===== config.mk =====
export PLATFORM = ihp-sg13g2
export DESIGN_NAME = ctrl_burst_data
export DESIGN_NICKNAME = d
export VERILOG_FILES = /design/src/rtl/ctrl_burst_data.sv
export SDC_FILE = /design/constraint.sdc
export NUM_CORES = 1
export LEC_CHECK = 0
export BUFFER_PORTS_ARGS = -buffer_cell sg13g2_buf_1
export CORE_AREA = 18 18 360 363
export CTS_CLUSTER_SIZE = 7
export DETAILED_ROUTE_END_ITERATION = 8
export DIE_AREA = 0 0 378 381
export HOLD_SLACK_MARGIN = 0.02
export PLACE_DENSITY = 0.54
export SLEW_MARGIN = 20
export SYNTH_ARGS = -nofsm -noshare
export SYNTH_HDL_FRONTEND = slang
export SYNTH_SLANG_ARGS = --single-unit
export TNS_END_PERCENT = 30

===== constraint.sdc =====
create_clock -name CK_t -period 15.1 [get_ports CK_t]
set_input_delay 3.775 -clock CK_t [delete_from_list [all_inputs] [get_ports CK_t]]
set_output_delay 3.775 -clock CK_t [all_outputs]
set_load 0.02 [all_outputs]

===== src/rtl/ctrl_burst_data.sv =====
`default_nettype none
// ============================================================================
// Module   : ctrl_burst_data
// Brief    : DDR data-phase sequencer. Queues issued CAS commands, waits the
//            per-command latency, then drives or captures one data burst.
//            Optional macro WR_PREAMBLE_EN adds a one-cycle DQS write preamble.
// Revision : 1.0 - initial release
// ============================================================================
module ctrl_burst_data #(
    parameter int DQ_W    = 8,
    parameter int BL_MAX  = 8,
    parameter int Q_DEPTH = 4
) (
    input  logic                   CK_t,
    input  logic                   reset,
    input  logic                   cas_rdy,
    input  logic [2:0]             cas_req,
    input  logic [DQ_W*BL_MAX-1:0] wr_data,
    input  logic [4:0]             CL,
    input  logic [4:0]             CWL,
    input  logic [4:0]             AL,
    input  logic [3:0]             BL,
    input  logic [2*DQ_W-1:0]      dq_in,
    output logic [2*DQ_W-1:0]      dq_out,
    output logic                   dq_oe,
    output logic                   dqs_oe,
    output logic [DQ_W*BL_MAX-1:0] rd_data,
    output logic                   rd_valid,
    output logic                   rw_done,
    output logic                   data_busy,
    output logic                   ovf_err,
    output logic                   conflict_err
);

    localparam int c_DATA_W    = DQ_W * BL_MAX;
    localparam int c_PAIR_BITS = 2 * DQ_W;
    localparam int c_PAIRS     = BL_MAX / 2;
    localparam int c_PAIR_W    = (c_PAIRS > 1) ? $clog2(c_PAIRS) : 1;
    localparam int c_PTR_W     = $clog2(Q_DEPTH);
    localparam int c_CNT_W     = c_PTR_W + 1;

    localparam logic [c_PAIR_W-1:0] c_LAST_BL8 = c_PAIR_W'(c_PAIRS - 1);
    localparam logic [c_PAIR_W-1:0] c_LAST_BL4 = c_PAIR_W'(1);
    localparam logic [c_DATA_W-1:0] c_BL4_MASK = {c_DATA_W{1'b1}} >> (c_DATA_W - 4 * DQ_W);

    // Request encodings shared with the CAS stage (ddr_pkg WR_R / WRA_R)
    localparam logic [2:0] c_WR_R  = 3'd3;
    localparam logic [2:0] c_WRA_R = 3'd4;

    localparam logic [1:0] D_IDLE  = 2'd0;
    localparam logic [1:0] D_PRE   = 2'd1;
    localparam logic [1:0] D_BURST = 2'd2;
    localparam logic [1:0] D_POST  = 2'd3;

    // In-flight command queue
    logic                r_q_wr   [Q_DEPTH];
    logic                r_q_bl4  [Q_DEPTH];
    logic [5:0]          r_q_cnt  [Q_DEPTH];
    logic [c_DATA_W-1:0] r_q_data [Q_DEPTH];
    logic [c_PTR_W-1:0]  r_head;
    logic [c_PTR_W-1:0]  r_tail;
    logic [c_CNT_W-1:0]  r_count;
    logic                r_ovf;

    logic [1:0]          r_state;
    logic [1:0]          w_state_nxt;
    logic                w_start;

    logic                r_cur_wr;
    logic                r_cur_bl4;
    logic [c_DATA_W-1:0] r_cur_data;
    logic [c_PAIR_W-1:0] r_pair;
    logic [c_DATA_W-1:0] r_rd_buf;
    logic [c_DATA_W-1:0] r_rd_data;
    logic [c_DATA_W-1:0] w_rd_merged;
    logic                r_conf_flag;

    logic                w_is_wr;
    logic [5:0]          w_lat_sum;
    logic [5:0]          w_lat;
    logic [5:0]          w_load;
    logic                w_full;
    logic                w_head_due;
    logic                w_head_pre;
    logic                w_enq;
    logic                w_deq;
    logic                w_last_pair;
    logic                w_active;
    logic                w_conflict;

    assign w_is_wr   = (cas_req == c_WR_R) || (cas_req == c_WRA_R);
    assign w_lat_sum = {1'b0, AL} + {1'b0, (w_is_wr ? CWL : CL)};
    assign w_lat     = (w_lat_sum < 6'd2) ? 6'd2 : w_lat_sum;

`ifdef WR_PREAMBLE_EN
    // Writes become due one cycle early so the preamble cycle keeps beat timing
    assign w_load     = w_is_wr ? (w_lat - 6'd2) : (w_lat - 6'd1);
    assign w_head_pre = r_q_wr[r_head];
`else
    assign w_load     = w_lat - 6'd1;
    assign w_head_pre = 1'b0;
`endif

    assign w_full      = (r_count == c_CNT_W'(Q_DEPTH));
    assign w_head_due  = (r_count != '0) && (r_q_cnt[r_head] == 6'd0);
    assign w_deq       = w_start;
    assign w_enq       = cas_rdy && (!w_full || w_deq);
    assign w_last_pair = (r_pair == (r_cur_bl4 ? c_LAST_BL4 : c_LAST_BL8));
    assign w_active    = (r_state == D_PRE) || (r_state == D_BURST);
    assign w_conflict  = w_active && w_head_due && !r_conf_flag;

    always_ff @(posedge CK_t or posedge reset) begin
        if (reset) begin
            for (int i = 0; i < Q_DEPTH; i++) begin
                r_q_wr[i]   <= 1'b0;
                r_q_bl4[i]  <= 1'b0;
                r_q_cnt[i]  <= 6'd0;
                r_q_data[i] <= '0;
            end
        end else begin
            for (int i = 0; i < Q_DEPTH; i++) begin
                if (w_enq && (r_tail == c_PTR_W'(i))) begin
                    r_q_wr[i]   <= w_is_wr;
                    r_q_bl4[i]  <= (BL == 4'd4);
                    r_q_cnt[i]  <= w_load;
                    r_q_data[i] <= wr_data;
                end else if (r_q_cnt[i] != 6'd0) begin
                    r_q_cnt[i] <= r_q_cnt[i] - 6'd1;
                end
            end
        end
    end

    always_ff @(posedge CK_t or posedge reset) begin
        if (reset) begin
            r_head  <= '0;
            r_tail  <= '0;
            r_count <= '0;
            r_ovf   <= 1'b0;
        end else begin
            if (w_enq) begin
                r_tail <= r_tail + 1'b1;
            end
            if (w_deq) begin
                r_head <= r_head + 1'b1;
            end
            if (w_enq && !w_deq) begin
                r_count <= r_count + 1'b1;
            end else if (!w_enq && w_deq) begin
                r_count <= r_count - 1'b1;
            end
            if (cas_rdy && !w_enq) begin
                r_ovf <= 1'b1;
            end
        end
    end

    always_ff @(posedge CK_t or posedge reset) begin
        if (reset) begin
            r_state <= D_IDLE;
        end else begin
            r_state <= w_state_nxt;
        end
    end

    always_comb begin
        w_state_nxt = r_state;
        w_start     = 1'b0;
        case (r_state)
            D_IDLE, D_POST: begin
                if (w_head_due) begin
                    w_start     = 1'b1;
                    w_state_nxt = w_head_pre ? D_PRE : D_BURST;
                end else begin
                    w_state_nxt = D_IDLE;
                end
            end
            D_PRE: begin
                w_state_nxt = D_BURST;
            end
            D_BURST: begin
                if (w_last_pair) begin
                    w_state_nxt = D_POST;
                end
            end
            default: begin
                w_state_nxt = D_IDLE;
            end
        endcase
    end

    always_comb begin
        w_rd_merged = r_rd_buf;
        w_rd_merged[r_pair*c_PAIR_BITS +: c_PAIR_BITS] = dq_in;
    end

    always_ff @(posedge CK_t or posedge reset) begin
        if (reset) begin
            r_cur_wr    <= 1'b0;
            r_cur_bl4   <= 1'b0;
            r_cur_data  <= '0;
            r_pair      <= '0;
            r_rd_buf    <= '0;
            r_rd_data   <= '0;
            r_conf_flag <= 1'b0;
        end else begin
            if (w_start) begin
                r_cur_wr   <= r_q_wr[r_head];
                r_cur_bl4  <= r_q_bl4[r_head];
                r_cur_data <= r_q_data[r_head];
                r_pair     <= '0;
            end else if (r_state == D_BURST) begin
                r_pair <= r_pair + 1'b1;
                if (!r_cur_wr) begin
                    r_rd_buf <= w_rd_merged;
                    if (w_last_pair) begin
                        r_rd_data <= r_cur_bl4 ? (w_rd_merged & c_BL4_MASK) : w_rd_merged;
                    end
                end
            end
            // One conflict report per waiting head entry
            if (w_start) begin
                r_conf_flag <= 1'b0;
            end else if (w_conflict) begin
                r_conf_flag <= 1'b1;
            end
        end
    end

    always_comb begin
        dq_oe        = 1'b0;
        dqs_oe       = 1'b0;
        dq_out       = '0;
        rw_done      = 1'b0;
        rd_valid     = 1'b0;
        conflict_err = w_conflict;
        data_busy    = (r_count != '0) || (r_state != D_IDLE);
        case (r_state)
            D_PRE: begin
                dqs_oe = 1'b1;
            end
            D_BURST: begin
                if (r_cur_wr) begin
                    dq_oe  = 1'b1;
                    dqs_oe = 1'b1;
                    dq_out = r_cur_data[r_pair*c_PAIR_BITS +: c_PAIR_BITS];
                end
            end
            D_POST: begin
                rw_done  = 1'b1;
                rd_valid = !r_cur_wr;
            end
            default: begin
                dq_oe = 1'b0;
            end
        endcase
    end

    assign rd_data = r_rd_data;
    assign ovf_err = r_ovf;

endmodule
`default_nettype wire


Word level (Yosys, flattened, before mapping)
Index checks and enable logic that the tools add are counted.

Flip-flop bits (word level): 495. Output and inout port bits: 87. Word-level logic and storage cells: 142.

Add/sub/neg operators: 12. Magnitude comparators: 2. Equal/unequal tests: 12. Shifts and indexed selects: 3. Muxes and demuxes: 43. Bitwise gates (word level): 3. Reductions and logical operators: 39.

Operators with widths (number): 64-bit 2-to-1 mux (3); 64-bit binary-select mux with 2-bit select (1); 6-bit 2-to-1 mux (11); 64-bit bitwise mux (1); 16-bit by 34-bit variable shift with 64-bit output (first input constant) (1); 16-bit by 34-bit variable part select with 64-bit output (1); 64-bit by 7-bit variable part select with 16-bit output (1); 6-bit negation with 34-bit output (1); 16-bit 2-to-1 mux (2); 6-bit by 1-bit subtractor with 6-bit output (second input constant) (5); 6-bit nonzero test (4); 2-bit nonzero test (8); 6-bit binary-select mux with 2-bit select (1); 1-bit 2-to-1 mux (12); 1-bit logical AND (11); 2-bit 2-to-1 mux (5); 2-bit equality test (second input constant) (4); 2-bit by 1-bit adder with 2-bit output (second input constant) (3); 5-bit by 5-bit adder with 6-bit output (1); 3-bit equality test (second input constant) (2); 6-bit logical NOT (1); 6-bit by 2-bit less-than comparator with 1-bit output (second input constant) (1); 3-bit 2-to-1 mux (2); 2-bit one-hot mux with 3 select lines (1); 20 further kinds (31).

Depth between registers and ports, before layout
Gate-level depths: netlist of the first run.

Word-level depth: 14. Gate-level depth with buffers: 15. Gate-level depth less buffers: 9.

Worst setup path after synthesis of the first run
Ideal clock, no wire load.

Kind: input port to flip-flop. From: input port cas_req[2]. To: register r_q_cnt[14] (netlist bit). Arrival time: 5.193 ns. Data required time: 14.972 ns. Slack: 9.779 ns. Stages: 12. Path buffers: 4. Cells stage by stage: buf_8 nand3b_1 buf_4 a221oi_1 buf_2 a22oi_1 buf_4 or3_2 a221oi_1 a21oi_2 xnor2_1 o21ai_1.

Cells in the longest elaborated chain, start to end: 8.

RTL lines: from (decl) (RTL line 17) `input logic [2:0] cas_req,`; 3-bit by 2-bit equality test with 1-bit output or 3-bit equality test (tied branches) (RTL line 91) `assign w_is_wr = (cas_req == c_WR_R) || (cas_req == c_WRA_R);`; 1-bit logical OR (*) (RTL line 91); 5-bit 2-to-1 mux (*) (RTL line 92) `assign w_lat_sum = {1'b0, AL} + {1'b0, (w_is_wr ? CWL : CL)};`; 5-bit by 5-bit adder with 6-bit output (*) (RTL line 92); 6-bit by 2-bit less-than comparator with 1-bit output (RTL line 93) `assign w_lat = (w_lat_sum < 6'd2) ? 6'd2 : w_lat_sum;`; 6-bit 2-to-1 mux (*) (RTL line 93); 6-bit by 1-bit subtractor with 6-bit output (*) (RTL line 100) `assign w_load = w_lat - 6'd1;`; 6-bit 2-to-1 mux (*) (RTL line 122) `if (w_enq && (r_tail == c_PTR_W'(i))) begin`; to (signal, indexed assignment) (RTL line 125) `r_q_cnt[i] <= w_load;`; to (signal, indexed assignment) (RTL line 128) `r_q_cnt[i] <= r_q_cnt[i] - 6'd1;`; to (decl) (RTL line 58) `logic [5:0] r_q_cnt [Q_DEPTH];`.

Mark *: on every way between the ends. The rest lies on a longest branch, timed or not. A chain may end at the register's enable or synchronous reset.

Worst setup path in the final report of the first run
From: register r_pair[0]. To: output port dq_out[5].

Cells in the longest elaborated chain, start to end: 3.

RTL lines: from (decl) (RTL line 72) `logic [c_PAIR_W-1:0] r_pair;`; from (signal assigned) (RTL line 213) `r_pair <= r_pair + 1'b1;`; 64-bit by 7-bit variable part select with 16-bit output (RTL line 246) `dq_out = r_cur_data[r_pair*c_PAIR_BITS +: c_PAIR_BITS];`; 16-bit 2-to-1 mux (RTL line 243) `if (r_cur_wr) begin`; 16-bit 2-to-1 mux (RTL line 238) `case (r_state)`; to (decl) (RTL line 24) `output logic [2*DQ_W-1:0] dq_out,`.

Every way passes these cells.

==> impl_results.md, run 1 <==
- Tightest Pin Transition: 0.539 ns
- Clock power share: 24.4%
- Well-Tap Cells: 0
- Maximum vdd drop: 1160 uV
- Failing checks: max-fanout violations
- Metal4 usage: 0%
- Yosys reg bits: 495
- Ys flop type: dfrbpq_1
- Inserted Diodes: 0
- Share of post-route cells with drive strength above 1: 5.20%
- Worst Setup Slack, final: 9.23 ns
- Status: finished, violations left
- Residual DRC: 0
- Crit path max fanout: 8
- Net Sw Power: 1.23 mW
- Combinational share of power: 24.0%
- Vias per cell: 6.77
- CTS tree: built
- Max frequency: 170 MHz
- Root buffer cell: buf_16
- Pint: 4.34 mW
- Vias in the first global route: 15.7k
- Tmin final: 5.87 ns
- Routability-driven placement congestion ratio: 0.474
- Pre-CTS setup slack: 9.05 ns
- I/O pins: 192
- Core ar.: 0.118 sq mm
- Clock sink total: 495
- Clk slew on worst S/H paths: 0.02 ns
- Setup Crit Path Kind: reg2out
- Worst-Skew Late Latency: 0.33 ns
- CP Data Arrival Time: 2.10 ns
- Nature of the critical path endpoint: primary output
- Pwr per Cell Area: 118 mW/mm^2
- Die W: 378 um
- Initial Utilization: 35.6%
- Resized cells post-CTS: 0
- Die area: 0.144 sq mm
- Layout Cell Area excl Fill: 0.0474 sq mm
- Largest net degree at the start of global routing: 17
- Period utilization: 38.9%
- HP Class: reg2reg
- Routing usage on Metal3: 12.8%
- H-tree depth: 4
- GR peak layer: Metal2
- Layout Nets: 2156
- Row cnt: 91
- Worst EP required: 11.32 ns
- Cts hold-fix bufs: 0
- Yosys warnings: 1
- First-pass GRT wire length: 121000 um
- Layout fillers: 6839
- Setup TNS: 0 ns
- Synth-to-Final Area Change: 13.4%
- Pins over their fanout limit: 1
- Final hold slack: 0.276 ns
- Synth Area per Inst: 24.3 sq um
- Vias: 13.9k
- Sequential element share of the synthesized area: 58.0%
- TritonCTS Buffers: 88
- Yosys cell types: 36
- Metal2 Resource Use GR: 16.8%
- Total global-route track usage: 7.29%
- Initial antenna violation count: 0
- DRT antenna net count: 0
- Max Slew Vio Count: 0
- Setup Buffers After CTS: 0
- Worst slew margin: 78.5%
- Fin Clk Skew: 0.00946 ns
- Endpoints failing hold: 0
- Reg power frac: 51.6%
- Worst setup SP type: flip-flop
- Sw frac: 22.0%
- Final WL: 80800 um
- HPWL Detailed: 61600 um
- Die Ht: 381 um
- # port buffers: 191
- Placed Area: 0.0430 sq mm
- Total grt overflow: 0
- Clk buf depth: 3
- Setup violators final: 0
- Wirelength per Cell: 39.2 um
- RSZ-0062 raised after global routing: no
- Max Cap Violations: 0
- First-pass DRT Iterations: 4
- Synthesized instance count: 1721
- Static leakage: 4740 nW
- Mapped Nets: 1826
- Drt initial violations: 601
- Post-Syn Area: 0.0418 sq mm
[synth_stat cells (10+ instances only)]
master    count  area, sq um
dfrbpq_1    495        24200
buf_2        12          109
xnor2_1      13          189
nor2b_1      40          363
mux4_1       82         3120
buf_8        17          401
nand3_1      21          191
nor2_1       17          123
buf_4        23          334
inv_1        19          103
a21o_1       38          483
nor3_1       61          553
nand2b_1     13          118
a21oi_1      82          744
buf_1       119          864
mux2_1      393         7130
and2_1       68          617
o21ai_1      65          590
nand2_1      64          464
nand3b_1     10          127
a22oi_1      13          141
[placed cells by master (no fill, tap or decap), drive strengths merged]
cell,n
nor2,17
a221oi,8
nand2b,14
nand3,21
or2,6
nand2,65
nor4,4
nand4,2
a21oi,86
mux2,393
nand3b,10
inv,20
and2,68
and4,1
or4,3
mux4,82
nor3,61
nor2b,40
o21ai,65
or3,8
and3,8
xor2,8
a22oi,13
dfrbpq,495
a21o,38
buf,510
xnor2,13
[worst paths after layout]
| kind | cells after the start | start | to | slack (ns) |
|---|---|---|---|---|
| max | 6 | r_pair[0]$_DFFE_PP0P_ | dq_out[5] | 9.23 |
| min | 2 | rd_data[4]$_DFFE_PP0P_ | rd_data[4]$_DFFE_PP0P_ | 0.28 |
| max reg2reg | 12 | r_count[0]$_DFFE_PP0P_ | r_q_data[172]$_DFFE_PP0P_ | 11.98 |
| min reg2reg | 2 | rd_data[4]$_DFFE_PP0P_ | rd_data[4]$_DFFE_PP0P_ | 0.28 |
| max in group asynchronous | 10 | reset | r_q_data[196]$_DFFE_PP0P_ | 9.43 |
| min in group asynchronous | 2 | reset | r_q_data[38]$_DFFE_PP0P_ | 3.80 |
[kinds of logic after synthesis]
logic type                Yosys count  share of synthesized area [%]
AOI/OAI and AO/OA                 210                           5.10
xor gates and xnor gates           21                          0.729
buffers and inverters             192                           4.55
DFF                               495                           58.0
muxes                             475                           24.5
and+or+nand+nor                   328                           7.14
[power by group through the flow]
stage | logic [mW] | clock network, mW | registers, mW
2_1_floorplan | 1.07 | 0 | 2.90
3_3_place_gp | 1.34 | 0 | 2.88
3_5_place_dp | 1.35 | 0 | 2.90
4_1_cts | 1.36 | 1.37 | 2.89
5_1_grt | 1.46 | 1.42 | 2.93
6_report | 1.34 | 1.36 | 2.88
[cell type report]
class                   count  area (sq um)  share of cell area (%)
clock buffers              97          4400                    9.28
flip-flops and latches    495         24200                    51.1
clock inverters             1          7.26                  0.0153
inverters                  19           103                   0.218
repair buffers            413          3000                    6.32
multi-input cells        1034         15700                    33.1
[critical path: stages, from the launching register on]
cell and delay [ns]:
dfrbpq_1 0.23, buf_1 0.27, buf_1 0.27, buf_1 0.40
mux4_1 0.38, nor2b_1 0.10, buf_1 0.11
[through the flow]
stage | cells | power, mW | utilization, %
5_1_grt | 2059 | 5.82 | 40.4
3_3_place_gp | 1961 | 4.23 | 36.6
3_5_place_dp | 1961 | 4.25 | 36.6
2_1_floorplan | 1721 | 3.97 | -
4_1_cts | 2059 | 5.62 | 40.4
6_report | 2059 | 5.58 | 40.4
[state kept, by name, indices dropped and copies added, names as in the netlist]
signal,count
ovf_err,1
r_conf_flag,1
r_count,3
r_cur_bl4,1
r_cur_data,64
r_cur_wr,1
r_head,2
r_pair,2
r_q_bl4,4
r_q_cnt,24
r_q_data,256
r_q_wr,4
r_rd_buf,64
r_state,2
r_tail,2
rd_data,64
[metal layers]
| metal | vias up | wire (um) |
|---|---|---|
| Metal5 | - | 0 |
| Metal4 | 0 | 496 |
| Metal3 | 70 | 39400 |
| Metal2 | 6560 | 40900 |
| Metal1 | 7316 | - |
Power figures use the tool's default switching activity.
==> run 2, diff against run 1 <==
--- a/config.mk
+++ b/config.mk
@@ -5,13 +5,14 @@
 export SDC_FILE = /design/constraint.sdc
 export NUM_CORES = 1
 export LEC_CHECK = 0
+export ABC_AREA = 1
 export BUFFER_PORTS_ARGS = -buffer_cell sg13g2_buf_1
-export CORE_AREA = 18 18 360 363
+export CORE_AREA = 18 18 356 359
 export CTS_CLUSTER_SIZE = 7
 export DETAILED_ROUTE_END_ITERATION = 8
-export DIE_AREA = 0 0 378 381
+export DIE_AREA = 0 0 374 377
 export HOLD_SLACK_MARGIN = 0.02
-export PLACE_DENSITY = 0.54
+export PLACE_DENSITY = 0.56
 export SLEW_MARGIN = 20
 export SYNTH_ARGS = -nofsm -noshare
 export SYNTH_HDL_FRONTEND = slang
==> constraint.sdc (replaced) <==
create_clock -name CK_t -period 5 [get_ports CK_t]
set_input_delay 1.25 -clock CK_t [delete_from_list [all_inputs] [get_ports CK_t]]
set_output_delay 1.25 -clock CK_t [all_outputs]
set_load 0.02 [all_outputs]
==> run 2 against run 1 <==
  * The run still ends with max-fanout violations unresolved
  * Sequential share of layout area rose by 0.87 points
  * Power rose to 3.0 times the previous value
  * Non-clock buffer count rose by 72
  * Combinational power increased to 3.0 times the previous value
  * Sequential power grew to 3.0 times the previous value
  * Critical path type unchanged
  * Largest power group unchanged
  * Highest routed layer unchanged
==> impl_results.md, run 2 <==
- Status: finished, violations left
- Failing checks: max-fanout violations
- Setup TNS: 0 ns (unchanged)
- Placed Cells: 2575 (+31%)
- Row cnt: 89 (-2.2%)
- Die area: 0.141 sq mm (-2.1%)
- Max Cap Violations: 0 (unchanged)
- Clk buf depth: 3 (unchanged)
- Ys flop type: dfrbpq_1
- Largest net degree at the start of global routing: 17 (unchanged)
- Simple logic cell fraction of the synthesized area: 11.2% (+4.1 points)
- Min-delay src: ovf_err$_DFFE_PP0P_
- Endpoints failing hold: 0 (unchanged)
- Synth area leader: dfrbpq_1
- CP cell instances: inv_1, nor2_1, buf_1, buf_1, a221oi_1, nor2_1, buf_1
- Resized cells post-CTS: 0 (unchanged)
- Reg power frac: 51.3% (-0.3 points)
- Yosys warnings: 1 (unchanged)
- Max frequency: 331 MHz
- Share of post-route cells with drive strength above 1: 5.16% (-0.034 points)
- Max Slew Vio Count: 0 (unchanged)
- Combinational share of power: 24.2% (+0.2 points)
- Layout Nets: 2770 (+28%)
- Vias per cell: 6.44 (-5.0%)
- HP Class: reg2reg
- # port buffers: 191 (unchanged)
- Vias: 17.2k (+23%)
- Post-Syn Area: 0.0407 sq mm (-2.8%)
- Family with the most delay on the worst path: buffers and inverters
- Combinational family with the most area after synthesis: compound AO/OA/AOI/OAI gates
- Bufs and invs on worst path: 4 (unchanged)
- Synth Area per Inst: 18.0 sq um (-26%)
- Core ar.: 0.114 sq mm (-3.4%)
- Worst slew margin: 72.6% (-5.9 points)
- Nature of the critical path endpoint: primary output
- Drt initial violations: 796 (+32%)
- Total grt overflow: 0 (unchanged)
- Worst setup SP type: flip-flop
- Commonest non-fill, non-tap cells in the layout: dfrbpq_1, buf_1, a21oi_1
- Cts hold-fix bufs: 0 (unchanged)
- Die Ht: 377 um (-1.0%)
- Sw frac: 26.2% (+4.1 points)
- Non-Filler Instances: 2673 (+30%)
- Synth-to-Final Area Change: 14.7%
- CP peak stage delay: 0.25 ns (-0.15 ns)
- Placed Area: 0.0422 sq mm (-1.9%)
- Clock power share: 24.5% (about the same)
- Crit-path slowest cell: buf_1
- Hold path endpoint: ovf_err$_DFFE_PP0P_
- Most common cell after layout, fill and taps aside: dfrbpq_1
- Most used cell, CP: buf_1
- Die W: 374 um (-1.1%)
- Worst R2R Start: r_q_cnt[0]$_DFFE_PP0P_
- Max reg flops: 256 (unchanged)
- Well-Tap Cells: 0 (unchanged)
- Root buffer cell: buf_16
- Post-synthesis xor/xnor area fraction: 0.857% (+0.13 points)
- Synthesized instance count: 2261 (+31%)
- Setup violators final: 0 (unchanged)
- Pwr per Cell Area: 359 mW/mm^2 (+210%)
- Tmin final: 3.02 ns
- Compound-Gate Fraction of Synth Area: 17.5% (+12 points)
- H-tree depth: 4 (unchanged)
- Net Sw Power: 4.39 mW (+260%)
- Crit path max fanout: 8 (unchanged)
- Commonest cells post-synth: dfrbpq_1, a21oi_1, nor2_1, inv_1, o21ai_1
- Vias in the first global route: 18.1k (+15%)
- Tot Pwr: 16.7 mW (+200%)
- Hold depth: 1 (-1)
- Maximum vdd drop: 3630 uV (+210%)
- Mux cell area share after synthesis: 3.26% (-21 points)
- Setup Crit Path Kind: reg2out
- Fin Clk Skew: 0.0222 ns (+0.0128 ns)
- Top post-synthesis cells by area: dfrbpq_1, a21oi_1, nor2_1
- Most flops, register: r_q_data
- TritonCTS Buffers: 88 (unchanged)
- Routability-driven placement congestion ratio: 0.502 (+5.8%)
- HPWL Detailed: 66800 um (+8.5%)
- Static leakage: 4480 nW (-5.6%)
- DRT antenna net count: 0 (unchanged)
- R2R Setup Slk: 2.21 ns (-9.77 ns)
- Period utilization: 60.4%
- Worst-case reg-to-reg path depth: 15 (+3)
- Worst-Skew Late Latency: 0.35 ns (+0.02 ns)
- Mapped Nets: 2366 (+30%)
- Wirelength per Cell: 32.0 um (-18%)
- Layout Cell Area excl Fill: 0.0466 sq mm (-1.7%)
- Residual DRC: 0 (unchanged)
- First-pass DRT Iterations: 4 (unchanged)
- Sequential element share of the synthesized area: 59.6% (+1.7 points)
- Final WL: 85700 um (+6.1%)
- Top cell type's share of synthesized area: 59.6% (+1.7 points)
- Initial Utilization: 35.8% (+0.23 points)
- RR Endpoint: r_q_data[240]$_DFFE_PP0P_
- First-pass GRT wire length: 130000 um (+8.1%)
- Critical Path Start: r_pair[0]$_DFFE_PP0P_
- Yosys cell types: 33 (-8.3%)
- Total global-route track usage: 7.82% (+0.53 points)
- Count leader, synth: dfrbpq_1
- CTS tree: built
- I/O pins: 192 (unchanged)
- Inserted Diodes: 0 (unchanged)
- CP Data Arrival Time: 1.77 ns (-0.33 ns)
- Clock sink total: 495 (unchanged)
- Initial antenna violation count: 0 (unchanged)
- Pint: 12.4 mW (+180%)
- Tightest Pin Transition: 0.686 ns (+0.147 ns)
- Worst EP required: 3.75 ns (-7.57 ns)
- Pins over their fanout limit: 1 (unchanged)
- Clk slew on worst S/H paths: 0.02 ns (about the same)
- Yosys reg bits: 495 (unchanged)
- Final hold slack: 0.283 ns (+0.00780 ns)
- RSZ-0062 raised after global routing: no
- Setup Buffers After CTS: 0 (unchanged)
==> run 2: metrics by stage <==
stage	setup slack [ns]	util [%]
4_1_cts	1.92	41.1
6_report	1.98	41.1
2_1_floorplan	1.42	-
3_5_place_dp	1.85	37.2
3_3_place_gp	1.91	37.2
5_1_grt	1.78	41.1
==> run 2: area by class of cell <==
class / instances / area [sq um]
timing repair buffer: 485 / 3530
multi-input combinational: 1398 / 13400
clock buffer: 97 / 4400
fill: 6812 / 66900
inverter: 197 / 1090
clock inverter: 1 / 7.26
sequential: 495 / 24200
==> run 2: power by group through the flow <==
stage | logic, mW | registers (mW) | clock network, mW
3_3_place_gp | 3.96 | 8.58 | 0
5_1_grt | 4.56 | 8.71 | 4.29
3_5_place_dp | 4.04 | 8.61 | 0
4_1_cts | 4.07 | 8.58 | 4.14
6_report | 4.06 | 8.58 | 4.10
2_1_floorplan | 2.94 | 8.54 | 0
==> run 2: how the worst max path moves through the flow <==
stage	to	slack, ns	cells after the start
global placement	r_q_cnt[9]$_DFFE_PP0P_	1.91	16
global route	dq_out[4]	1.78	7
finish	dq_out[4]	1.98	7
floorplan	ovf_err$_DFFE_PP0P_	1.42	1
detailed placement	r_q_cnt[15]$_DFFE_PP0P_	1.85	16
CTS	dq_out[4]	1.92	7
==> run 2: per-layer routing <==
metal,vias up,wire [um],share of wire [%],global-route usage [%]
Metal4,0,1800,2.1,0.168
Metal1,8851,-,-,-
Metal3,269,39000,45,12.8
Metal2,8081,44900,52,18.9
Metal5,-,0,0,0
==> run 2: kinds of logic after synthesis <==
family,count (synthesis)
flops,495
mux,73
compound gates,721
xor+xnor,24
buf+inv,368
simple gates,580
==> run 3, diff against run 2 <==
--- a/config.mk
+++ b/config.mk
@@ -12,7 +12,7 @@
 export DETAILED_ROUTE_END_ITERATION = 8
 export DIE_AREA = 0 0 374 377
 export HOLD_SLACK_MARGIN = 0.02
-export PLACE_DENSITY = 0.56
+export PLACE_DENSITY = 0.54
 export SLEW_MARGIN = 20
 export SYNTH_ARGS = -nofsm -noshare
 export SYNTH_HDL_FRONTEND = slang
==> constraint.sdc (replaced) <==
create_clock -name CK_t -period 3.1 [get_ports CK_t]
set_input_delay 0.775 -clock CK_t [delete_from_list [all_inputs] [get_ports CK_t]]
set_output_delay 0.775 -clock CK_t [all_outputs]
set_load 0.02 [all_outputs]
==> run 3 against run 2 <==
  * The flow still finishes with violations (max-fanout violations)
  * Register-to-register slack got worse by 1.7 ns
  * Die area is the same
  * Utilization up 0.21 points
  * Power increased by 62%
  * Wire length increased by 2.0%
  * Sequential share of layout area down 0.26 points
  * Sequential cell count stayed put
==> impl_results.md, run 3 (synthesis results as in run 2) <==
- Status: finished, violations left
- Failing checks: max-fanout violations
- Nature of the critical path endpoint: flip-flop
- Vias in the first global route: 18.5k (+2.6%)
- Worst slew margin: 74.2% (+1.6 points)
- Maximum vdd drop: 11600 uV (+220%)
- Total grt overflow: 0 (unchanged)
- Pins over their fanout limit: 1 (unchanged)
- Period utilization: 82.9%
- Residual DRC: 0 (unchanged)
- Die area: 0.141 sq mm (unchanged)
- Setup Crit Path Kind: reg2reg
- Worst R2R Start: r_q_cnt[12]$_DFFE_PP0P_
- Endpoints failing hold: 0 (unchanged)
- HP Class: reg2reg
- Worst Setup Slack, final: 0.529 ns (-1.45 ns)
- Placed Area: 0.0425 sq mm (+0.55%)
- DRT antenna net count: 0 (unchanged)
- Tot Pwr: 27.1 mW (+62%)
- Die W: 374 um (unchanged)
- Cts hold-fix bufs: 0 (unchanged)
- Vias per cell: 6.45 (+0.25%)
- Placed Cells: 2598 (+0.89%)
- Layout Cell Area excl Fill: 0.0469 sq mm (+0.50%)
- Max reg flops: 256 (unchanged)
- Post-Route Utilization: 41.3% (+0.21 points)
- Setup TNS: 0 ns (unchanged)
- Share of post-route cells with drive strength above 1: 5.71% (+0.55 points)
- Drt initial violations: 744 (-6.5%)
- Clk buf depth: 3 (unchanged)
- Initial Utilization: 35.8% (unchanged)
- Initial antenna violation count: 0 (unchanged)
- Setup violators final: 0 (unchanged)
- H-tree depth: 4 (unchanged)
- Static leakage: 4450 nW (-0.49%)
- Routability-driven placement congestion ratio: 0.502 (about the same)
- Tmin final: 2.57 ns
- Crit path max fanout: 8 (unchanged)
- Critical Path Start: r_q_cnt[12]$_DFFE_PP0P_
- Fin Clk Skew: 0.0165 ns (-0.00579 ns)
- Core ar.: 0.114 sq mm (unchanged)
- Worst-Skew Late Latency: 0.34 ns (about the same)
- Final WL: 87400 um (+2.0%)
- Pwr per Cell Area: 579 mW/mm^2 (+61%)
- HPWL Detailed: 67600 um (+1.2%)
- Setup Buffers After CTS: 0 (unchanged)
- Most common cell after layout, fill and taps aside: dfrbpq_1
- Clk slew on worst S/H paths: 0.02 ns (about the same)
- Commonest non-fill, non-tap cells in the layout: dfrbpq_1, buf_1, a21oi_1
- Resized cells post-CTS: 0 (unchanged)
- First-pass DRT Iterations: 4 (unchanged)
- First-pass GRT wire length: 134000 um (+2.6%)
- Non-Filler Instances: 2696 (+0.86%)
- Die Ht: 377 um (unchanged)
- Final hold slack: 0.286 ns (+0.00246 ns)
- Max frequency: 389 MHz
- Worst setup SP type: flip-flop
- I/O pins: 192 (unchanged)
- Max Slew Vio Count: 0 (unchanged)
- Min-delay src: ovf_err$_DFFE_PP0P_
- Total global-route track usage: 8.05% (+0.23 points)
- Clock sink total: 495 (unchanged)
- CTS tree: built
- Layout Nets: 2793 (+0.83%)
- Wirelength per Cell: 32.4 um (+1.2%)
- Row cnt: 89 (unchanged)
- Root buffer cell: buf_16
- Inserted Diodes: 0 (unchanged)
- Well-Tap Cells: 0 (unchanged)
- Largest net degree at the start of global routing: 17 (unchanged)
- Pre-CTS setup slack: 0.384 ns (-1.47 ns)
- CP Data Arrival Time: 2.78 ns (+1.01 ns)
- Worst EP required: 3.31 ns (-0.44 ns)
- Metal2 WL: 45900 um (+2.3%)
- Metal4 WL: 1630 um (-9.6%)
- RSZ-0062 raised after global routing: no
- Max Cap Violations: 0 (unchanged)
- # port buffers: 191 (unchanged)
- TritonCTS Buffers: 88 (unchanged)
- Tightest Pin Transition: 0.647 ns (-0.0394 ns)
- Vias: 17.4k (+1.1%)
- Metal3 wirelength from detailed routing: 39800 um (+2.2%)
- Most flops, register: r_q_data
- Synth-to-Final Area Change: 15.3%
==> run 3: changes by cell type in the layout (fill, tap and decap cells not counted) <==
cell,previous run,this run
buf_2,3,15
buf_1,482,489
buf_4,0,3
buf_8,0,1
inv_4,2,1
inv_8,0,1
==> run 3: power breakdown <==
| group | switching [mW] | total (mW) | internal, mW |
|---|---|---|---|
| clock | 2.09 | 6.63 | 4.54 |
| combinational | 4.07 | 6.68 | 2.61 |
| sequential | 0.998 | 13.8 | 12.8 |
| total | 7.15 | 27.1 | 20.0 |
==> run 3: critical path, stage by stage, from the launching register on <==
cell	delay, ns
dfrbpq_1	0.20
nor4_2	0.21
nand2_2	0.09
nor2_2	0.11
inv_1	0.08
a22oi_1	0.09
and2_2	0.13
nand2_2	0.11
nand3_1	0.09
nand2_2	0.11
nor3_2	0.43
buf_2	0.24
buf_1	0.21
buf_1	0.21
nor2_1	0.06
a21oi_1	0.07
==> run 3: final cells by class <==
type | count | area, sq um
Sequential cell | 495 | 24200
Fill cell | 6898 | 66600
Clock inverter | 1 | 7.26
Clock buffer | 97 | 4400
Inverter | 197 | 1100
Multi-Input combinational cell | 1398 | 13400
Timing Repair Buffer | 508 | 3750
==> run 3: worst paths after layout <==
path	end	slack [ns]	cells after the start
min reg2reg	ovf_err$_DFFE_PP0P_	0.29	1
max	r_q_data[117]$_DFFE_PP0P_	0.53	15
min in group asynchronous	r_q_data[83]$_DFFE_PP0P_	0.84	3
max in group asynchronous	r_q_data[239]$_DFFE_PP0P_	1.48	6
max reg2reg	r_q_data[117]$_DFFE_PP0P_	0.53	15
min	ovf_err$_DFFE_PP0P_	0.29	1
==> run 3: layer usage <==
metal / GRT usage [%] / vias to the layer above / share of wire (%)
Metal4: 0.0706 / 4 / 1.9
Metal3: 13.2 / 239 / 46
Metal2: 19.4 / 8236 / 53
Metal5: 0 / - / 0.056
Metal1: - / 8914 / -
